The PDK used here is ASAP7 with modified .lib files: the timing, capacitance and power values were changed, while the .lef, .gds and wire RC files are unchanged. All results below are for the modified .lib, and differ from what the original PDK gives.

[src/rtl/retrieve_pkg.sv]
// Shared definitions for the ring-buffer receive read side.
//   state_e : read-slot FSM encoding (IDLE plus the three slot phases)
//   size_ok : true when the buffer depth is an exact power of two of the pointer width
package retrieve_pkg;

  typedef enum logic [1:0] {
    ST_IDLE    = 2'd0,
    ST_SETUP   = 2'd1,
    ST_STROBE  = 2'd2,
    ST_ADVANCE = 2'd3
  } state_e;

  // Pointers rely on natural binary rollover, so depth must be exactly 2**width.
  function automatic bit size_ok(input int unsigned counter_size, input int unsigned buffer_size);
    return buffer_size == (32'd1 << counter_size);
  endfunction

endpackage

[src/rtl/ring_ptr_counter.sv]
// Write/read pointer and fill-count bookkeeping for the receive ring buffer.
// Ports:
//   clock, reset      : rising-edge clock, asynchronous active-low reset
//   write             : writer stored a bit this cycle (dropped when full)
//   advance           : reader consumed the head entry this cycle
//   ovfclr            : synchronous clear of the sticky overflow flag
//   wrptr, rdptr      : ring pointers, wrap modulo buffer_size
//   count, count_next : fill level (0..buffer_size) and its value after this edge
//   full, empty       : decoded from count only
//   overflow          : sticky, set when a write is dropped while full
module ring_ptr_counter #(
  parameter int unsigned counter_size = 2,
  parameter int unsigned buffer_size  = 4
) (
  input  logic                    clock,
  input  logic                    reset,
  input  logic                    write,
  input  logic                    advance,
  input  logic                    ovfclr,
  output logic [counter_size-1:0] wrptr,
  output logic [counter_size-1:0] rdptr,
  output logic [counter_size:0]   count,
  output logic [counter_size:0]   count_next,
  output logic                    full,
  output logic                    empty,
  output logic                    overflow
);

  logic                    accept;
  logic                    drop;
  logic [counter_size-1:0] wrptr_next;
  logic [counter_size-1:0] rdptr_next;
  logic                    overflow_next;

  assign full   = (count == (counter_size + 1)'(buffer_size));
  assign empty  = (count == '0);
  // full is the pre-edge value, so a write racing an advance while full is still dropped
  assign accept = write & ~full;
  assign drop   = write & full;

  always_comb begin
    wrptr_next    = wrptr;
    rdptr_next    = rdptr;
    count_next    = count;
    overflow_next = overflow;
    if (accept) wrptr_next = wrptr + 1'b1;
    if (advance) rdptr_next = rdptr + 1'b1;
    case ({accept, advance})
      2'b10:   count_next = count + 1'b1;
      2'b01:   count_next = count - 1'b1;
      default: count_next = count;
    endcase
    // A drop in the same cycle as a clear wins so the event is never lost.
    if (drop) begin
      overflow_next = 1'b1;
    end else if (ovfclr) begin
      overflow_next = 1'b0;
    end
  end

  always_ff @(posedge clock or negedge reset) begin
    if (!reset) begin
      wrptr    <= '0;
      rdptr    <= '0;
      count    <= '0;
      overflow <= 1'b0;
    end else begin
      wrptr    <= wrptr_next;
      rdptr    <= rdptr_next;
      count    <= count_next;
      overflow <= overflow_next;
    end
  end

endmodule

[src/rtl/retrieve_sequencer.sv]
// Read-side controller for the ring-buffer receive path. Serializes one stored bit per
// three-cycle slot (SETUP, STROBE, ADVANCE) while downstream is ready.
// Ports:
//   clock, reset : rising-edge clock, asynchronous active-low reset
//   instrobe     : writer stored one bit at wradrs this cycle
//   rxready      : downstream can accept a bit (looked at in IDLE and ADVANCE only)
//   ovfclr       : synchronous clear of overflow
//   wradrs       : write pointer to the buffer writer
//   ramadrs      : {count, rdptr} to the bit-select retriever
//   outstrobe    : qualifies rxda at the retriever, one cycle per bit
//   full, empty  : fill status decoded from count
//   overflow     : sticky dropped-write flag
module retrieve_sequencer
  import retrieve_pkg::*;
#(
  parameter int unsigned counter_size = 2,
  parameter int unsigned buffer_size  = 4
) (
  input  logic                    clock,
  input  logic                    reset,
  input  logic                    instrobe,
  input  logic                    rxready,
  input  logic                    ovfclr,
  output logic [counter_size-1:0] wradrs,
  output logic [2*counter_size:0] ramadrs,
  output logic                    outstrobe,
  output logic                    full,
  output logic                    empty,
  output logic                    overflow
);

  if (!size_ok(counter_size, buffer_size)) begin : gen_size_check
    $error("retrieve_sequencer: buffer_size must equal 2**counter_size");
  end

  state_e                  state;
  state_e                  state_next;
  logic                    advance;
  logic [counter_size-1:0] rdptr;
  logic [counter_size:0]   count;
  logic [counter_size:0]   count_next;

  assign advance = (state == ST_ADVANCE);

  ring_ptr_counter #(
    .counter_size (counter_size),
    .buffer_size  (buffer_size)
  ) u_ring_ptr_counter (
    .clock      (clock),
    .reset      (reset),
    .write      (instrobe),
    .advance    (advance),
    .ovfclr     (ovfclr),
    .wrptr      (wradrs),
    .rdptr      (rdptr),
    .count      (count),
    .count_next (count_next),
    .full       (full),
    .empty      (empty),
    .overflow   (overflow)
  );

  always_comb begin
    state_next = state;
    unique case (state)
      ST_IDLE:    if (!empty && rxready) state_next = ST_SETUP;
      // SETUP only holds ramadrs for a cycle so the retriever output settles.
      ST_SETUP:   state_next = ST_STROBE;
      ST_STROBE:  state_next = ST_ADVANCE;
      ST_ADVANCE: state_next = ((count_next != '0) && rxready) ? ST_SETUP : ST_IDLE;
      default:    state_next = ST_IDLE;
    endcase
  end

  always_ff @(posedge clock or negedge reset) begin
    if (!reset) begin
      state <= ST_IDLE;
    end else begin
      state <= state_next;
    end
  end

  // Decoded from the state register, so reset removes the strobe immediately.
  assign outstrobe = (state == ST_STROBE);
  assign ramadrs   = {count, rdptr};

endmodule

[config.mk]
export PLATFORM = asap7
export DESIGN_NAME = retrieve_sequencer
export DESIGN_NICKNAME = d
export VERILOG_FILES = /design/src/rtl/retrieve_pkg.sv /design/src/rtl/ring_ptr_counter.sv /design/src/rtl/retrieve_sequencer.sv
export SDC_FILE = /design/constraint.sdc
export NUM_CORES = 1
export LEC_CHECK = 0
export ABC_AREA = 1
export BUFFER_PORTS_ARGS = -buffer_cell BUFx2_ASAP7_75t_R
export CORE_AREA = 1 1 6 6.2
export CORNER = WC
export DETAILED_ROUTE_END_ITERATION = 10
export DIE_AREA = 0 0 7 7.2
export GPL_ROUTABILITY_DRIVEN = 0
export GPL_TIMING_DRIVEN = 0
export SETUP_SLACK_MARGIN = 40.0
export SLEW_MARGIN = 20
export SYNTH_ARGS = -nofsm -noshare
export SYNTH_HDL_FRONTEND = slang
export SYNTH_SLANG_ARGS = --single-unit
export WC_NLDM_LIB_FILES = /design/modified/asap7sc7p5t_AO_RVT_SS_nldm_211120.lib /design/modified/asap7sc7p5t_INVBUF_RVT_SS_nldm_220122.lib /design/modified/asap7sc7p5t_OA_RVT_SS_nldm_211120.lib /design/modified/asap7sc7p5t_SIMPLE_RVT_SS_nldm_211120.lib /design/modified/asap7sc7p5t_SEQ_RVT_SS_nldm_220123.lib
[constraint.sdc]
# times in ps, capacitances in fF
create_clock -name clock -period 405 [get_ports clock]
set_input_delay 60.75 -clock clock [delete_from_list [all_inputs] [get_ports clock]]
set_output_delay 60.75 -clock clock [all_outputs]
set_load 5 [all_outputs]
[asap7_excerpts/config.mk]
# Some lines of asap7/config.mk
# A value set with ?= is a default, which the design's own settings replace.
export DONT_USE_CELLS          = *x1p*_ASAP7* *xp*_ASAP7*
export DONT_USE_CELLS          += SDF* ICG*
export PLACE_DENSITY ?= 0.60
export MIN_ROUTING_LAYER       ?= M2
export MIN_CLK_ROUTING_LAYER   ?= M4
export MAX_ROUTING_LAYER       ?= M7
[asap7_excerpts/tech.lef]
# Some lines of asap7/lef/asap7_tech_1x_201209.lef
LAYER M2
  TYPE ROUTING ;
  DIRECTION HORIZONTAL ;
  WIDTH 0.018 ;
  PITCH 0.045 0.036 ;
END M2
LAYER M3
  TYPE ROUTING ;
  DIRECTION VERTICAL ;
  PITCH 0.036 ;
  WIDTH 0.018 ;
END M3
LAYER M4
  TYPE ROUTING ;
  DIRECTION HORIZONTAL ;
  PITCH 0.048 ;
  WIDTH 0.024 ;
END M4
LAYER M5
  TYPE ROUTING ;
  DIRECTION VERTICAL ;
  PITCH 0.048 ;
  WIDTH 0.024 ;
END M5
LAYER M6
  TYPE ROUTING ;
  DIRECTION HORIZONTAL ;
  PITCH 0.064 ;
  WIDTH 0.032 ;
END M6
LAYER M7
  TYPE ROUTING ;
  DIRECTION VERTICAL ;
  PITCH 0.064 ;
  WIDTH 0.032 ;
  TYPE ROUTING ;
  DIRECTION VERTICAL ;
END M7
# Some lines of asap7/lef/asap7sc7p5t_28_R_1x_220121a.lef
SITE asap7sc7p5t
  CLASS CORE ;
  SIZE 0.054 BY 0.270 ;
END asap7sc7p5t
[asap7_excerpts/setRC.tcl]
# Some lines of asap7/setRC.tcl
# kohm/um and fF/um, for estimates until the routed wires are extracted.
set_layer_rc -layer M2 -resistance 4.62311E-02 -capacitance 1.84542E-01
set_layer_rc -layer M3 -resistance 3.63251E-02 -capacitance 1.53955E-01
set_layer_rc -layer M4 -resistance 2.03083E-02 -capacitance 1.89434E-01
set_layer_rc -layer M5 -resistance 1.93005E-02 -capacitance 1.71593E-01
set_layer_rc -layer M6 -resistance 1.18619E-02 -capacitance 1.76146E-01
set_layer_rc -layer M7 -resistance 1.25311E-02 -capacitance 1.47030E-01
set_wire_rc -signal -resistance 3.23151E-02 -capacitance 1.73323E-01
set_wire_rc -clock -resistance 5.13971E-02 -capacitance 1.44549E-01
[asap7_excerpts/modified/cells.lib]
/* modified .lib: these are not the original PDK's values */
/* An excerpt, not the whole library; the values are the modified ones that the flow read. It holds,
   for a selection of cell families, the type with the most total area after synthesis of the first
   run. It also covers part of the worst setup path after layout of the first run. Some of that
   path's arcs have their delay table, with only the index points near the path's slews and loads.
   Where several tables fit an arc's edges, the slowest sets its delay; tables that set no delay on
   this path are left out. Further tables are examples, with their first few index points only. All
   files have the units and conditions of the first. Other cells, attributes and tables are omitted.
   */
/* /design/modified/asap7sc7p5t_AO_RVT_SS_nldm_211120.lib (modified) */
library (asap7sc7p5t_AO_RVT_SS_nldm_211120) {
  delay_model : table_lookup;
  capacitive_load_unit (1,ff);
  leakage_power_unit : "1pW";
  time_unit : "1ps";
  voltage_unit : "1V";
  nom_voltage : 0.63;
  lu_table_template (delay_template_7x7_x1) {
    variable_1 : input_net_transition;
    variable_2 : total_output_net_capacitance;
  }
  power_lut_template (power_template_7x7_x1) {
    variable_1 : input_transition_time;
    variable_2 : total_output_net_capacitance;
  }
  cell (AOI21x1_ASAP7_75t_R) {
    area : 0.11664;
    leakage_power () {
      value : 2839.77;
    }
    pin (Y) {
      direction : output;
      function : "(!A1 * !B) + (!A2 * !B)";
      timing () {
        related_pin : "A2";
        timing_sense : negative_unate;
        timing_type : combinational;
        cell_fall (delay_template_7x7_x1) {
          index_1 ("20, 40");
          index_2 ("1.44, 2.88");
          values ( \
            "19.4753, 26.3645", \
            "24.3443, 32.0251" \
          );
        }
      }
      internal_power () {
        related_pin : "B";
        when : "(!A1 * !A2)";
        rise_power (power_template_7x7_x1) {
          index_1 ("5, 10");
          index_2 ("0.36, 0.72");
          values ( \
            "0.349134, 0.35341", \
            "0.343118, 0.345385" \
          );
        }
      }
    }
    pin (A1) {
      direction : input;
      capacitance : 0.9368;
      rise_capacitance : 0.928937;
      fall_capacitance : 0.9368;
    }
    pin (A2) {
      direction : input;
      capacitance : 0.80567;
      rise_capacitance : 0.80567;
      fall_capacitance : 0.803624;
    }
    pin (B) {
      direction : input;
      capacitance : 0.970378;
      rise_capacitance : 0.970378;
      fall_capacitance : 0.968458;
    }
  }
}
/* /design/modified/asap7sc7p5t_INVBUF_RVT_SS_nldm_220122.lib (modified) */
library (asap7sc7p5t_INVBUF_RVT_SS_nldm_211120) {
  lu_table_template (delay_template_7x7_x1) {
    variable_1 : input_net_transition;
    variable_2 : total_output_net_capacitance;
  }
  power_lut_template (power_template_7x7_x1) {
    variable_1 : input_transition_time;
    variable_2 : total_output_net_capacitance;
  }
  cell (BUFx12_ASAP7_75t_R) {
    area : 0.23328;
    pin (Y) {
      direction : output;
      function : "A";
      timing () {
        related_pin : "A";
        timing_sense : positive_unate;
        timing_type : combinational;
        cell_fall (delay_template_7x7_x1) {
          index_1 ("10, 20, 40, 80");
          index_2 ("5.76, 11.52, 23.04");
          values ( \
            "31.5498, 35.1388, 40.878", \
            "34.5496, 38.1507, 43.8957", \
            "41.0729, 44.6487, 50.459", \
            "52.5139, 56.185, 61.9245" \
          );
        }
      }
    }
    pin (A) {
      direction : input;
      capacitance : 1.06495;
      rise_capacitance : 1.06495;
      fall_capacitance : 1.06454;
    }
  }
  cell (BUFx12f_ASAP7_75t_R) {
    area : 0.26244;
    leakage_power () {
      value : 15275.8;
    }
    pin (Y) {
      direction : output;
      function : "A";
    }
    pin (A) {
      direction : input;
      capacitance : 2.067;
      rise_capacitance : 2.067;
      fall_capacitance : 2.06608;
    }
  }
  cell (INVx1_ASAP7_75t_R) {
    area : 0.04374;
    leakage_power () {
      value : 714.23;
    }
    pin (Y) {
      direction : output;
      function : "!A";
      timing () {
        related_pin : "A";
        timing_sense : negative_unate;
        timing_type : combinational;
        cell_rise (delay_template_7x7_x1) {
          index_1 ("40, 80");
          index_2 ("0.72, 1.44");
          values ( \
            "15.9325, 21.1927", \
            "21.1166, 28.4412" \
          );
        }
      }
      internal_power () {
        related_pin : "A";
        rise_power (power_template_7x7_x1) {
          index_1 ("5, 10");
          index_2 ("0.72, 1.44, 2.88");
          values ( \
            "0.106425, 0.108068, 0.109236", \
            "0.103383, 0.105725, 0.107101" \
          );
        }
      }
    }
    pin (A) {
      direction : input;
      capacitance : 0.659793;
      rise_capacitance : 0.659793;
      fall_capacitance : 0.659048;
    }
  }
}
/* /design/modified/asap7sc7p5t_OA_RVT_SS_nldm_211120.lib (modified) */
library (asap7sc7p5t_OA_RVT_SS_nldm_211120) {
  lu_table_template (delay_template_7x7_x1) {
    variable_1 : input_net_transition;
    variable_2 : total_output_net_capacitance;
  }
  cell (OAI21x1_ASAP7_75t_R) {
    area : 0.11664;
    leakage_power () {
      value : 1851.93;
    }
    pin (Y) {
      direction : output;
      function : "(!A1 * !A2) + (!B)";
      timing () {
        related_pin : "A1";
        timing_sense : negative_unate;
        timing_type : combinational;
        cell_rise (delay_template_7x7_x1) {
          index_1 ("5, 10, 20");
          index_2 ("0.72, 1.44");
          values ( \
            "20.4013, 26.7142", \
            "22.3059, 28.5888", \
            "26.3903, 32.689" \
          );
        }
      }
    }
    pin (A1) {
      direction : input;
      capacitance : 0.925416;
      rise_capacitance : 0.925416;
      fall_capacitance : 0.916632;
    }
    pin (A2) {
      direction : input;
      capacitance : 0.78693;
      rise_capacitance : 0.78693;
      fall_capacitance : 0.785249;
    }
    pin (B) {
      direction : input;
      capacitance : 1.0508;
      rise_capacitance : 1.04998;
      fall_capacitance : 1.0508;
    }
  }
}
/* /design/modified/asap7sc7p5t_SIMPLE_RVT_SS_nldm_211120.lib (modified) */
library (asap7sc7p5t_SIMPLE_RVT_SS_nldm_211120) {
  lu_table_template (delay_template_7x7_x1) {
    variable_1 : input_net_transition;
    variable_2 : total_output_net_capacitance;
  }
  cell (AND2x2_ASAP7_75t_R) {
    area : 0.08748;
    leakage_power () {
      value : 3274.77;
    }
    pin (Y) {
      direction : output;
      function : "(A * B)";
      timing () {
        related_pin : "A";
        timing_sense : positive_unate;
        timing_type : combinational;
        cell_rise (delay_template_7x7_x1) {
          index_1 ("5, 10");
          index_2 ("1.44, 2.88");
          values ( \
            "34.2812, 41.155", \
            "36.0088, 42.8791" \
          );
        }
      }
    }
    pin (A) {
      direction : input;
      capacitance : 0.492246;
      rise_capacitance : 0.492246;
      fall_capacitance : 0.480869;
    }
    pin (B) {
      direction : input;
      capacitance : 0.539427;
      rise_capacitance : 0.538877;
      fall_capacitance : 0.539427;
    }
  }
  cell (FAx1_ASAP7_75t_R) {
    area : 0.20412;
    leakage_power () {
      value : 3506.37;
    }
    pin (CON) {
      direction : output;
      function : "(!A * !B) + (!A * !CI) + (!B * !CI)";
    }
    pin (SN) {
      direction : output;
      function : "(A * B * !CI) + (A * !B * CI) + (!A * B * CI) + (!A * !B * !CI)";
      timing () {
        related_pin : "CON";
        timing_sense : negative_unate;
        timing_type : combinational_fall;
        when : "(A * B * !CI)";
        cell_fall (delay_template_7x7_x1) {
          index_1 ("40, 80, 160");
          index_2 ("0.72, 1.44");
          values ( \
            "30.2672, 37.9979", \
            "40.365, 51.0481", \
            "53.4149, 68.4088" \
          );
        }
      }
    }
    pin (A) {
      direction : input;
      capacitance : 1.51328;
      rise_capacitance : 1.51328;
      fall_capacitance : 1.51031;
    }
    pin (B) {
      direction : input;
      capacitance : 1.65579;
      rise_capacitance : 1.65488;
      fall_capacitance : 1.65579;
    }
    pin (CI) {
      direction : input;
      capacitance : 1.25649;
      rise_capacitance : 1.25235;
      fall_capacitance : 1.25649;
    }
  }
  cell (NAND2x1_ASAP7_75t_R) {
    area : 0.08748;
    leakage_power () {
      value : 958.706;
    }
    pin (Y) {
      direction : output;
      function : "(!A) + (!B)";
    }
    pin (A) {
      direction : input;
      capacitance : 0.952646;
      rise_capacitance : 0.952646;
      fall_capacitance : 0.919193;
    }
    pin (B) {
      direction : input;
      capacitance : 0.952177;
      rise_capacitance : 0.952083;
      fall_capacitance : 0.952177;
    }
  }
  cell (NAND3x2_ASAP7_75t_R) {
    area : 0.2916;
    pin (Y) {
      direction : output;
      function : "(!A) + (!B) + (!C)";
      timing () {
        related_pin : "A";
        timing_sense : negative_unate;
        timing_type : combinational;
        cell_rise (delay_template_7x7_x1) {
          index_1 ("5, 10, 20");
          index_2 ("1.44, 2.88, 5.76");
          values ( \
            "18.6049, 24.9741, 37.0652", \
            "20.5714, 26.8754, 39.1201", \
            "24.915, 31.3002, 43.5538" \
          );
        }
      }
    }
    pin (A) {
      direction : input;
      capacitance : 2.54126;
      rise_capacitance : 2.53812;
      fall_capacitance : 2.54126;
    }
    pin (B) {
      direction : input;
      capacitance : 2.48155;
      rise_capacitance : 2.48155;
      fall_capacitance : 2.39198;
    }
    pin (C) {
      direction : input;
      capacitance : 2.27246;
      rise_capacitance : 2.27246;
      fall_capacitance : 2.16664;
    }
  }
  cell (NOR2x1_ASAP7_75t_R) {
    area : 0.08748;
    leakage_power () {
      value : 1636.56;
    }
    pin (Y) {
      direction : output;
      function : "(!A * !B)";
      timing () {
        related_pin : "A";
        timing_sense : negative_unate;
        timing_type : combinational;
        cell_rise (delay_template_7x7_x1) {
          index_1 ("5, 10, 20");
          index_2 ("0.72, 1.44");
          values ( \
            "18.407, 24.5451", \
            "20.5614, 26.745", \
            "24.2909, 30.5208" \
          );
        }
      }
    }
    pin (A) {
      direction : input;
      capacitance : 1.01542;
      rise_capacitance : 0.986139;
      fall_capacitance : 1.01542;
    }
    pin (B) {
      direction : input;
      capacitance : 1.03211;
      rise_capacitance : 1.03211;
      fall_capacitance : 1.03025;
    }
  }
  cell (OR3x1_ASAP7_75t_R) {
    area : 0.08748;
    leakage_power () {
      value : 1285.86;
    }
    pin (Y) {
      direction : output;
      function : "(A) + (B) + (C)";
      timing () {
        related_pin : "A";
        timing_sense : positive_unate;
        timing_type : combinational;
        cell_rise (delay_template_7x7_x1) {
          index_1 ("5, 10");
          index_2 ("0.72, 1.44, 2.88");
          values ( \
            "20.5984, 25.8166, 35.816", \
            "22.4657, 27.7097, 37.7561" \
          );
        }
      }
    }
    pin (A) {
      direction : input;
      capacitance : 0.422868;
      rise_capacitance : 0.422868;
      fall_capacitance : 0.422298;
    }
    pin (B) {
      direction : input;
      capacitance : 0.393395;
      rise_capacitance : 0.388318;
      fall_capacitance : 0.393395;
    }
    pin (C) {
      direction : input;
      capacitance : 0.393796;
      rise_capacitance : 0.386917;
      fall_capacitance : 0.393796;
    }
  }
  cell (TIEHIx1_ASAP7_75t_R) {
    area : 0.04374;
    leakage_power () {
      value : 1.34294;
    }
    pin (H) {
      direction : output;
      function : "1";
    }
  }
  cell (XOR2x2_ASAP7_75t_R) {
    area : 0.16038;
    leakage_power () {
      value : 2995.29;
    }
    pin (Y) {
      direction : output;
      function : "(A * !B) + (!A * B)";
      timing () {
        related_pin : "A";
        timing_sense : positive_unate;
        timing_type : combinational;
        when : "!B";
        cell_rise (delay_template_7x7_x1) {
          index_1 ("5, 10, 20");
          index_2 ("1.44, 2.88");
          values ( \
            "47.623, 56.4254", \
            "49.7229, 58.5064", \
            "53.3403, 62.1235" \
          );
        }
      }
    }
    pin (A) {
      direction : input;
      capacitance : 0.804892;
      rise_capacitance : 0.744332;
      fall_capacitance : 0.804892;
    }
    pin (B) {
      direction : input;
      capacitance : 0.856098;
      rise_capacitance : 0.856098;
      fall_capacitance : 0.848494;
    }
  }
}
/* /design/modified/asap7sc7p5t_SEQ_RVT_SS_nldm_220123.lib (modified) */
library (asap7sc7p5t_SEQ_RVT_SS_nldm_220123) {
  lu_table_template (delay_template_7x7) {
    variable_1 : input_net_transition;
    variable_2 : total_output_net_capacitance;
  }
  power_lut_template (passive_power_template_7x1) {
    variable_1 : input_transition_time;
  }
  cell (DFFASRHQNx1_ASAP7_75t_R) {
    area : 0.37908;
    leakage_power () {
      value : 3283.6;
    }
    pin (QN) {
      direction : output;
      function : "IQN";
      timing () {
        related_pin : "CLK";
        timing_sense : non_unate;
        timing_type : rising_edge;
        cell_fall (delay_template_7x7) {
          index_1 ("20, 40, 80");
          index_2 ("0.72, 1.44");
          values ( \
            "71.2796, 79.0407", \
            "77.011, 84.7712", \
            "86.154, 93.9444" \
          );
        }
      }
    }
    pin (CLK) {
      direction : input;
      capacitance : 0.373225;
      rise_capacitance : 0.373225;
      fall_capacitance : 0.372721;
      internal_power () {
        when : "(!D * !RESETN * !SETN * !QN)";
        rise_power (passive_power_template_7x1) {
          index_1 ("5, 10, 20");
          values ( \
            "0.333261, 0.330793, 0.326883" \
          );
        }
      }
    }
    pin (D) {
      direction : input;
      capacitance : 0.453917;
      rise_capacitance : 0.453917;
      fall_capacitance : 0.448656;
    }
    pin (RESETN) {
      direction : input;
      capacitance : 0.605461;
      rise_capacitance : 0.605461;
      fall_capacitance : 0.602917;
    }
    pin (SETN) {
      direction : input;
      capacitance : 0.882713;
      rise_capacitance : 0.882713;
      fall_capacitance : 0.882274;
    }
    ff (IQN,IQNN) {
      clear : "!SETN";
      clocked_on : "CLK";
      next_state : "!D";
      preset : "!RESETN";
    }
  }
}
The following results are with the modified .lib, not the original.
==> The excerpt's cells in the synthesized netlist of the first run <==
{ "synth_cells_by_type": {"columns": ["cell_type", "count", "area_um2"], "rows": [
  ["DFFASRHQNx1", 10, 3.791],
  ["AOI21x1", 7, 0.816],
  ["INVx1", 16, 0.700],
  ["XOR2x2", 4, 0.642],
  ["NAND2x1", 6, 0.525],
  ["NAND3x2", 1, 0.292],
  ["AND2x2", 3, 0.262],
  ["BUFx12f", 1, 0.262],
  ["OAI21x1", 2, 0.233],
  ["FAx1", 1, 0.204],
  ["OR3x1", 2, 0.175],
  ["NOR2x1", 1, 0.087],
  ["TIEHIx1", 1, 0.044],
  ["types not in the excerpt (10)", 15, 1.750],
  ["all cells", 70, 9.783]
]} }

==> Slew, load and delay along the final worst setup path of the first run <==
With extracted wires. A load is pins plus wire; the timer also models wire resistance, so a delay can differ from the table's value at that load.
{ "layout_path_start": {"path_kind": "flip-flop to flip-flop", "launch_clk_at_ps": 47.2} }
{ "layout_path_arcs": {"columns": ["cell_type", "pins", "edge_in_out", "wire_delay_in_ps", "input_slew_ps", "fanout", "load_fF", "cell_delay_ps", "t_out_ps"], "rows": [
  ["DFFASRHQNx1", "CLK -> QN", "rise -> fall", 0.0, 23.6, 1, 1.10, 76.4, 123.6],
  ["BUFx12", "A -> Y", "fall -> fall", 0.1, 32.9, 2, 3.92, 37.5, 161.2],
  ["NAND3x2", "A -> Y", "fall -> rise", 0.7, 14.1, 2, 1.57, 22.9, 184.8],
  ["AOI21x1", "A2 -> Y", "rise -> fall", 0.1, 38.0, 2, 2.23, 28.0, 212.8],
  ["FAx1", "A -> CON", "fall -> rise", 0.2, 34.4, 2, 1.86, 65.9, 278.9],
  ["FAx1", "CON -> SN", "rise -> fall", 0.0, 105.5, 1, 0.72, 44.6, 323.5],
  ["INVx1", "A -> Y", "fall -> rise", 0.1, 52.8, 1, 0.61, 16.6, 340.2],
  ["AO21x1", "B -> Y", "rise -> rise", 0.0, 19.2, 2, 1.57, 32.9, 373.1],
  ["AOI22x1", "B1 -> Y", "rise -> fall", 0.2, 32.2, 1, 1.03, 22.5, 395.8],
  ["AOI21x1", "A2 -> Y", "fall -> rise", 0.1, 33.3, 1, 0.70, 23.0, 419.0],
  ["INVx1", "A -> Y", "rise -> fall", 0.0, 26.5, 1, 0.87, 12.4, 431.5],
  ["AOI21x1", "A2 -> Y", "fall -> rise", 0.1, 12.4, 1, 0.50, 16.7, 448.2]
]} }
{ "layout_capture": {"t_arrival_ps": 448.2, "t_required_ps": 430.2, "path_slack_ps": -18.1} }

The following results are with the modified .lib, not the original.
==> results of run 1 <==
==> final cells by class <==
type                    count  area share
multi-input cells          36       0.316
flip-flops and latches     10       0.258
repair buffers             34       0.197
well taps                  36      0.0715
inverters                  20      0.0655
plain buffers               3      0.0357
tie cells                  10      0.0298
clock buffers               4      0.0268
==> logic make-up after synthesis <==
kind of cell	Yosys count	synth area share
buf+inv	23	0.152
simple gates	18	0.215
compound gates	13	0.155
flops	10	0.387
xor+xnor	4	0.0656
fa+ha+maj	1	0.0209
other cells	1	0.00447
==> where the power goes <==
group | internal, mW | switching (mW)
logic | 0.119 | 0.0886
registers | 0.0657 | 0.00694
clock network | 0.0189 | 0.00704
==> repair_timing <==
action,in CTS,in global routing
endpoints found under the hold margin,0,0
resized for setup,2,5
setup buffers,8,11
pin swaps,5,6
setup endpoints to repair,3,6
gates cloned,0,0
==> registers in the layout, summed over array words and instances, names as in the netlist <==
name and flops:
u_ring_ptr_counter.wrptr 2, u_ring_ptr_counter.rdptr 2, state 2, u_ring_ptr_counter.count 3
u_ring_ptr_counter.overflow 1
==> per-stage QoR <==
| step | power (mW) | setup TNS (ps) | area (um^2) |
|---|---|---|---|
| finish | 0.306 | -18.1 | 14.7 |
| global route | 0.317 | -67.2 | 14.7 |
| CTS | 0.281 | -17.9 | 13.5 |
| detailed placement | 0.233 | -106 | 12.3 |
| global placement | 0.232 | -102 | 12.3 |
| floorplan | 0.206 | -41.0 | 10.2 |
==> synthesized netlist by cell type <==
library cell / n / area (um^2)
NAND2x2: 2 / 0.292
NOR2x1: 1 / 0.0875
OAI22x1: 1 / 0.146
AOI21x1: 7 / 0.816
BUFx12f: 1 / 0.262
NAND2x1: 6 / 0.525
BUFx6f: 1 / 0.146
INVx2: 3 / 0.175
AO21x1: 2 / 0.175
INVx1: 16 / 0.700
TIEHIx1: 1 / 0.0437
XOR2x2: 4 / 0.642
AOI22x1: 1 / 0.146
FAx1: 1 / 0.204
AND2x2: 3 / 0.262
OR3x1: 2 / 0.175
INVx4: 1 / 0.0875
DFFASRHQNx1: 10 / 3.79
NAND3x2: 1 / 0.292
OAI21x1: 2 / 0.233
BUFx4f: 1 / 0.117
NAND3x1: 2 / 0.321
AND2x4: 1 / 0.146
==> final timing paths <==
path	start	endpoint	slack [ps]	depth (start not counted)
max	u_ring_ptr_counter.count[1]	state[0]	-18	10
min	reset	u_ring_ptr_counter.count[1]	14	1
max reg2reg	u_ring_ptr_counter.count[1]	state[0]	-18	10
min reg2reg	u_ring_ptr_counter.overflow	u_ring_ptr_counter.overflow	82	1
max in group asynchronous	reset	u_ring_ptr_counter.rdptr[1]	375	1
min in group clock	ovfclr	u_ring_ptr_counter.overflow	28	2
==> routing by layer <==
layer / GRT usage / share of wire
M4: 0.00984 / 0.058
M2: 0.100 / 0.42
M3: 0.0873 / 0.47
M6: 0 / 0
M5: 0.0319 / 0.047
M7: 0 / 0
==> critical path, stage by stage, from the launching register on <==
cell	delay, ps
DFFASRHQNx1	76
BUFx12	38
NAND3x2	23
AOI21x1	28
FAx1	111
INVx1	17
AO21x1	33
AOI22x1	22
AOI21x1	23
INVx1	12
AOI21x1	17
==> impl_metrics.csv, run 1 <==
group,metric,value,unit
clock_network,clk_latency,47,ps
power,power.leakage,182,nW
route,via_count,699,
yosys,synth_cell_types,23,
yosys,synth_seq_cells,10,
layout,stdcell_count,153,
timing,finalCritPeriodShare,1.04,
placed_design,hpwl,119,um
power,powerDensity,20900,mW/mm^2
timing,fmax,2360,MHz
yosys,syn_inst,70,
placed_design,dp_cells,130,
yosys,avgSynthCellArea,0.140,um^2
clock_network,cts_tree,"done",
worst_setup_path,cp.arrival,448,ps
yosys,synth_area,9.78,um^2
worst_setup_path,worstPathRequired,430,ps
status,violations,"setup timing",
global_routing,grt_pass1_vias,685,
floorplanning,die_h,7.20,um
route,wl_m2,71,um
route,wire_per_inst,1.12,um
layout,utilization,0.608,
global_routing,gr-total-overflow,0,
clock_network,cts_hold_buf,0,
floorplanning,die_w,7,um
layout,final_common_cell,"BUFx3",
placed_design,portBuffers,15,
worst_setup_path,crit_path_end_kind,"register",
layout,fillers,158,
route,wl_m4,10,um
timing,tightest_slew,106,ps
floorplanning,fp.dieArea,50.4,um^2
timing,slew_headroom,0.670,
timing,layout_setup_ws,-18.1,ps
route,m3_length,80,um
run,maxCapViolCount,0,
route,vias_per_cell,4.57,
worst_setup_path,critPathLaunchType,"register",
floorplanning,initial_core_util,0.405,
layout,final_cell_mix,"BUFx3, BUFx2, INVx1",
clock_network,cts_buffers,3,
route,drtAntennaViolNets,0,
clock_network,numClockSinks,10,
floorplanning,coreArea,24.1,um^2
layout,final-seq-area,3.79,um^2
route,wl,171,um
worst_setup_path,crit_fanout,2,
yosys,yosysWarnings,1,
global_routing,grt_usage,0.0464,
power,vdd_drop_max,7.49,mV
floorplanning,std_cell_rows,18,
timing,worst_clock_skew,3.05,ps
timing,finalCriticalPeriod,423,ps
route,firstDrtPassIters,2,
layout,area_delta_synth_final,50.1,%
clock_network,clk_pin_slew,24,ps
yosys,yosysSeqAreaShare,0.387,
global_routing,grt_max_degree,11,
worst_setup_path,worst-setup-path-type,"reg2reg",
clock_network,clk_path_buf_depth,2,
clock_network,cts-root-buf,"BUFx2",
route,remaining_drc_errors,0,
layout,drive_gt1_frac,0.496,
layout,multi_input_area,4.64,um^2
worst_hold_path,hold_class,"in2async",
status,outcome,"finished with violations",
floorplanning,ios,16,
placed_design,dpl_worst_slack,-64.2,ps
timing,rsz0062_at_grt,"yes",
global_routing,grt_pass1_wl,288,um
route,drt_iter0_markers,7,
layout,num_antenna_cells,0,
timing,finalSetupViolations,1,
timing,whs,13.7,ps
layout,nets,124,
clock_network,htreeDepth,1,
timing,finalMaxSlewViolations,0,
timing,finalHoldViolCount,0,
(Power assumes the default switching activity.)
==> run 2: changes to the inputs <==
--- a/config.mk
+++ b/config.mk
@@ -5,14 +5,15 @@
 export SDC_FILE = /design/constraint.sdc
 export NUM_CORES = 1
 export LEC_CHECK = 0
-export ABC_AREA = 1
+export ABC_AREA = 0
 export BUFFER_PORTS_ARGS = -buffer_cell BUFx2_ASAP7_75t_R
-export CORE_AREA = 1 1 6 6.2
+export CORE_AREA = 1 1 5.8 6
 export CORNER = WC
 export DETAILED_ROUTE_END_ITERATION = 10
-export DIE_AREA = 0 0 7 7.2
+export DIE_AREA = 0 0 6.8 7
 export GPL_ROUTABILITY_DRIVEN = 0
 export GPL_TIMING_DRIVEN = 0
+export PLACE_DENSITY = 0.65
 export SETUP_SLACK_MARGIN = 40.0
 export SLEW_MARGIN = 20
 export SYNTH_ARGS = -nofsm -noshare
The following results are with the modified .lib, not the original.
==> run 2 against run 1 <==
Against the previous run:
- the flow still finishes with violations (setup timing)
- sequential power up 4.1%
- core utilization down 5.1 points
- critical path depth unchanged
- global-route usage about the same
- first-iteration DRC count down 43%
- worst setup slack worse by 94 ps
- flip-flop and latch count unchanged
- synthesized area down 7.9%
- worst hold slack worse by 0.064 ps
- largest cell class unchanged
- largest power group unchanged
==> impl_metrics.csv, run 2 <==
group,metric,value,unit
timing,finalCriticalPeriod,517,ps
yosys,yosys.area.top_type,"DFFASRHQNx1",
yosys,ys_async_sr_fraction,1.00,
clock_network,clk_path_buf_depth,2,
layout,num_antenna_cells,0,
yosys,synth-main-ff-cell,"DFFASRHQNx1",
yosys,yosysSeqAreaShare,0.421,
timing,slew_headroom,0.721,
power,vdd_drop_max,7.68,mV
worst_setup_path,crit_fanout,3,
yosys,synth_cell_types,24,
route,wl,159,um
layout,stdcell_count,138,
global_routing,gr-total-overflow,0,
worst_setup_path,worst-setup-path-type,"reg2reg",
yosys,synth_most_common_cell,"INVx1",
worst_setup_path,max_stage_delay,85,ps
worst_setup_path,critPathMostFrequentCell,"BUFx3",
route,vias_per_cell,4.83,
clock_network,cts_tree,"done",
timing,tightest_slew,89.3,ps
placed_design,dpl_worst_slack,-200,ps
timing,rsz0062_at_grt,"yes",
status,outcome,"finished with violations",
floorplanning,ios,16,
timing,finalHoldViolCount,0,
timing,worst_clock_skew,2.73,ps
timing,finalSetupViolations,3,
timing,layout_setup_ws,-112,ps
worst_setup_path,reg2reg_from,"u_ring_ptr_counter.count[0]",
route,drtAntennaViolNets,0,
floorplanning,die_h,7,um
clock_network,clk_latency,47,ps
worst_setup_path,r2r_setup_slack,-112,ps
global_routing,grt_pass1_wl,279,um
layout,drive_gt1_frac,0.500,
floorplanning,initial_core_util,0.390,
power,total_power,0.275,mW
worst_setup_path,cp.arrival,559,ps
layout,area_delta_synth_final,42.9,%
worst_setup_path,worstPathRequired,447,ps
run,maxCapViolCount,0,
layout,final_cell_mix,"BUFx2, BUFx3, INVx1",
worst_setup_path,rr_worst_depth,10,
route,via_count,666,
layout,nets,109,
route,drt_iter0_markers,4,
worst_setup_path,path_cells,"NAND2x2 -> OAI21x1 -> AND2x2 -> FAx1 -> BUFx3 -> AND4x2 -> NOR2x1 -> AO22x1 -> AO221x1 -> BUFx3",
clock_network,cts_buffers,3,
power,power.leakage,140,nW
clock_network,numClockSinks,10,
global_routing,grt_max_degree,11,
floorplanning,fp.dieArea,47.6,um^2
route,wire_per_inst,1.15,um
worst_setup_path,rr_endpoint,"state[0]",
clock_network,clk_pin_slew,24,ps
timing,finalCritPeriodShare,1.28,
worst_setup_path,critPathTopFamily,"simple AND/OR/NAND/NOR gates",
yosys,avgSynthCellArea,0.141,um^2
timing,whs,13.6,ps
yosys,yosysWarnings,1,
yosys,syn_inst,64,
layout,final_common_cell,"BUFx2",
worst_hold_path,hold_class,"in2async",
worst_setup_path,slowest_stage,"DFFASRHQNx1",
status,violations,"setup timing",
placed_design,dp_cells,124,
route,remaining_drc_errors,0,
timing,finalMaxSlewViolations,0,
worst_setup_path,critPathLaunchType,"register",
worst_setup_path,crit_path_end_kind,"register",
layout,largest_reg_flops,3,
clock_network,cts-root-buf,"BUFx2",
power,powerDensity,21400,mW/mm^2
worst_setup_path,crit_cells,10,
yosys,yosysTopAreaCellShare,0.421,
global_routing,grt_usage,0.0462,
clock_network,htreeDepth,1,
floorplanning,coreArea,23.1,um^2
placed_design,portBuffers,15,
timing,fmax,1940,MHz
floorplanning,std_cell_rows,18,
placed_design,hpwl,120,um
yosys,yosys-top-cells-count,"INVx1, DFFASRHQNx1, AND2x2, AO21x1, XNOR2x2",
layout,regMostFlops,"u_ring_ptr_counter.count",
yosys,synth_seq_cells,10,
route,firstDrtPassIters,2,
floorplanning,die_w,6.80,um
yosys,yosys-top-cells-area,"DFFASRHQNx1, XNOR2x2, INVx1, AND2x2, AO21x1",
clock_network,cts_hold_buf,0,
global_routing,grt_pass1_vias,694,
yosys,synth_area,9.01,um^2
worst_setup_path,critPathBufInv,2,
[run 2: cell types whose count changed after synthesis, moves of 3 or more]
cell and delta:
AOI21x1 -7, NAND2x1 -5, INVx1 -4, XNOR2x2 +4
INVx2 -3, OA21x2 +3, XOR2x2 -3
[run 2: how the worst max path moves through the flow]
stage,end,startpoint
after floorplan,state[0],u_ring_ptr_counter.count[0]
after CTS,state[0],u_ring_ptr_counter.count[1]
after detailed placement,state[0],u_ring_ptr_counter.count[0]
final,state[0],u_ring_ptr_counter.count[0]
after global placement,state[0],u_ring_ptr_counter.count[0]
after global routing,state[0],u_ring_ptr_counter.count[0]
[run 2: cell families (layout without fill, tap and decap cells)]
logic type | Yosys count | in the layout | synth area share
other | 1 | 10 | 0.00485
xor gates and xnor gates | 7 | 7 | 0.128
buffers and inverters | 14 | 43 | 0.0777
AOI/OAI and AO/OA | 12 | 12 | 0.144
and+or+nand+nor | 19 | 19 | 0.202
adders and majority gates | 1 | 1 | 0.0227
DFF | 10 | 10 | 0.421
[run 2: report_power, final]
group	switching [mW]	total, mW	internal [mW]	leakage (nW)
combinational	0.0702	0.174	0.103	111
clock	0.00701	0.0259	0.0189	8.27
sequential	0.00918	0.0757	0.0665	20.4
[run 2: through the flow]
step	instance area, um^2	util	TNS, ps
after floorplan	9.40	-	-245
after global placement	11.5	0.500	-330
after detailed placement	11.5	0.500	-338
after CTS	12.8	0.554	-148
after global routing	12.9	0.557	-212
final	12.9	0.557	-165
[run 2: repair_timing]
item                                    in CTS  in global routing
endpoints found under the setup margin       5                  4
pin swaps                                    5                  1
gates resized for setup                      1                  0
cloned                                       0                  0
setup buffers                                9                  1
[run 2: final cells by class]
type	count	area, um^2
fillers	129	10.2
multi-input cells	39	4.53
flip-flops and latches	10	3.79
repair buffers	25	1.97
well taps	36	1.05
inverters	12	0.525
tie cells	10	0.437
clock buffers	4	0.394
plain buffers	2	0.175
[run 2: routing by layer]
| metal | vias up | routed length (um) | track usage |
|---|---|---|---|
| M1 | 263 | - | - |
| M2 | 366 | 54 | 0.0887 |
| M3 | 26 | 81 | 0.0952 |
| M4 | 11 | 12 | 0.00928 |
| M5 | 0 | 11 | 0.0319 |
| M6 | 0 | 0 | 0 |
| M7 | - | 0 | 0 |
==> run 3: changes to the inputs <==
--- a/config.mk
+++ b/config.mk
@@ -6,16 +6,14 @@
 export NUM_CORES = 1
 export LEC_CHECK = 0
 export ABC_AREA = 0
-export BUFFER_PORTS_ARGS = -buffer_cell BUFx2_ASAP7_75t_R
-export CORE_AREA = 1 1 5.8 6
+export CORE_AREA = 1 1 5.3 6.5
 export CORNER = WC
 export DETAILED_ROUTE_END_ITERATION = 10
-export DIE_AREA = 0 0 6.8 7
+export DIE_AREA = 0 0 6.3 7.5
+export DONT_BUFFER_PORTS = 1
 export GPL_ROUTABILITY_DRIVEN = 0
 export GPL_TIMING_DRIVEN = 0
-export PLACE_DENSITY = 0.65
 export SETUP_SLACK_MARGIN = 40.0
-export SLEW_MARGIN = 20
 export SYNTH_ARGS = -nofsm -noshare
 export SYNTH_HDL_FRONTEND = slang
 export SYNTH_SLANG_ARGS = --single-unit
The following results are with the modified .lib, not the original.
==> run 3 against run 2 <==
Against the previous run:
- total power rose by 2.2%
- highest routed layer unchanged
- clock skew rose by 0.48 ps
- wire length rose by 6.9%
- the flow still finishes with violations (setup timing)
- largest power group unchanged
- sequential power barely moved
==> impl_metrics.csv, run 3 (same netlist as run 2, synthesis figures left out) <==
group,metric,value,unit
route,firstDrtPassIters,2,
worst_setup_path,worst-setup-path-type,"reg2reg",
route,wl,170,um
worst_setup_path,crit_path_end_kind,"register",
worst_setup_path,slowest_stage,"FAx1",
route,drt_iter0_markers,2,
power,power.leakage,139,nW
placed_design,hpwl,127,um
worst_setup_path,rr_endpoint,"state[0]",
status,outcome,"finished with violations",
timing,finalCritPeriodShare,1.32,
timing,whs,13.2,ps
layout,nets,101,
layout,design_area,12.7,um^2
route,remaining_drc_errors,0,
floorplanning,die_h,7.50,um
layout,final_cell_mix,"BUFx3, INVx1, DFFASRHQNx1, TIEHIx1",
power,total_power,0.281,mW
power,powerDensity,22100,mW/mm^2
layout,largest_reg_flops,3,
clock_network,htreeDepth,1,
worst_setup_path,path_cells,"NAND2x2 -> OAI21x1 -> AND2x2 -> FAx1 -> BUFx3 -> AND4x2 -> NOR2x1 -> AO22x1 -> AO221x1 -> BUFx3",
power,clkPwrFrac,0.092,
layout,area_delta_synth_final,41.4,%
worst_setup_path,critPathTopFamily,"simple AND/OR/NAND/NOR gates",
clock_network,cts_buffers,3,
floorplanning,coreArea,23.0,um^2
clock_network,clk_path_buf_depth,2,
power,p_sw,0.0887,mW
power,p_int,0.192,mW
timing,finalCriticalPeriod,535,ps
placed_design,dpl_cell_area,10.6,um^2
worst_setup_path,critPathMostFrequentCell,"BUFx3",
clock_network,clk_latency,47,ps
worst_setup_path,max_stage_delay,100,ps
worst_setup_path,crit_cells,10,
floorplanning,ios,16,
route,wire_per_inst,1.27,um
layout,final_common_cell,"BUFx3",
global_routing,grt_pass1_vias,645,
layout,drive_gt1_frac,0.479,
power,p_sw_frac,0.316,
timing,rsz0062_at_grt,"yes",
worst_setup_path,critPathLaunchType,"register",
clock_network,cts_tree,"done",
timing,tightest_slew,107,ps
clock_network,numClockSinks,10,
clock_network,cts-root-buf,"BUFx2",
global_routing,gr-total-overflow,0,
floorplanning,std_cell_rows,20,
placed_design,portBuffers,0,
timing,fmax,1870,MHz
floorplanning,die_w,6.30,um
floorplanning,fp.dieArea,47.3,um^2
timing,finalSetupViolations,4,
layout,num_antenna_cells,0,
global_routing,grt_usage,0.0490,
timing,layout_setup_ws,-130,ps
worst_setup_path,cp.arrival,577,ps
layout,regMostFlops,"u_ring_ptr_counter.count",
run,maxCapViolCount,0,
worst_setup_path,r2r_setup_slack,-130,ps
power,pwr-share-comb,0.639,
worst_hold_path,hold_class,"in2async",
global_routing,grt_pass1_wl,288,um
timing,finalHoldViolCount,0,
global_routing,grt_max_degree,11,
worst_setup_path,worstPathRequired,447,ps
route,vias_per_cell,4.81,
worst_setup_path,rr_worst_depth,10,
worst_setup_path,endpoint,"state[0]",
clock_network,clk_pin_slew,24,ps
route,drtAntennaViolNets,0,
worst_setup_path,reg2reg_from,"u_ring_ptr_counter.count[0]",
power,vdd_drop_max,6.94,mV
timing,worst_clock_skew,3.21,ps
status,violations,"setup timing",
route,via_count,645,
power,pwr-share-seq,0.269,
timing,slew_headroom,0.666,
placed_design,dpl_worst_slack,-213,ps
worst_setup_path,critPathBufInv,2,
timing,finalMaxSlewViolations,0,
worst_setup_path,crit_fanout,2,
worst_setup_path,setup.worst_path.start,"u_ring_ptr_counter.count[0]",
floorplanning,initial_core_util,0.391,
==> run 3: routing by layer <==
metal	share of wire	vias up	wire, um	track usage
M1	-	248	-	-
M2	0.33	355	56	0.0872
M3	0.52	33	89	0.101
M4	0.094	9	16	0.0218
M5	0.053	0	9	0.0300
M6	0	0	0	0
M7	0	-	0	0
==> run 3: what timing repair did <==
| action | in CTS | in global routing |
|---|---|---|
| endpoints found under the setup margin | 5 | 7 |
| pin swaps | 13 | 10 |
| endpoints found under the hold margin | 10 | 0 |
| resized for setup | 4 | 3 |
| cloned | 0 | 0 |
| hold buffers | 1 | 0 |
| setup buffers | 14 | 2 |
==> run 3: area by class of cell <==
type,count,area (um^2)
fill,127,10.3
multi-input combinational,39,4.65
sequential,10,3.79
timing repair buffer,17,1.59
tap,40,1.17
inverter,12,0.539
tie,10,0.437
clock buffer,4,0.394
buffer,2,0.175
==> run 3: metrics by stage <==
step	cells	util	TNS (ps)
detailed placement	113	0.459	-371
floorplan	73	-	-245
CTS	132	0.540	-198
finish	134	0.553	-207
global route	134	0.553	-269
global placement	113	0.459	-341
==> run 3: how the worst min path moves through the flow <==
stage                     startpoint                           to  slack (ps)  cells past startpoint
after floorplan                reset                     state[0]          37                      0
after global routing           reset  u_ring_ptr_counter.count[1]          12                      1
after global placement         reset  u_ring_ptr_counter.wrptr[0]          38                      0
final                          reset  u_ring_ptr_counter.count[1]          13                      1
after CTS                      reset  u_ring_ptr_counter.count[1]          13                      1
after detailed placement       reset  u_ring_ptr_counter.wrptr[0]          38                      0
==> run 3: power groups by stage <==
stage	Sequential (mW)	Clock (mW)	Combinational [mW]
finish	0.0755	0.0259	0.180
global route	0.0766	0.0268	0.186
CTS	0.0758	0.0262	0.172
detailed placement	0.0798	0	0.121
global placement	0.0794	0	0.119
floorplan	0.0778	0	0.113
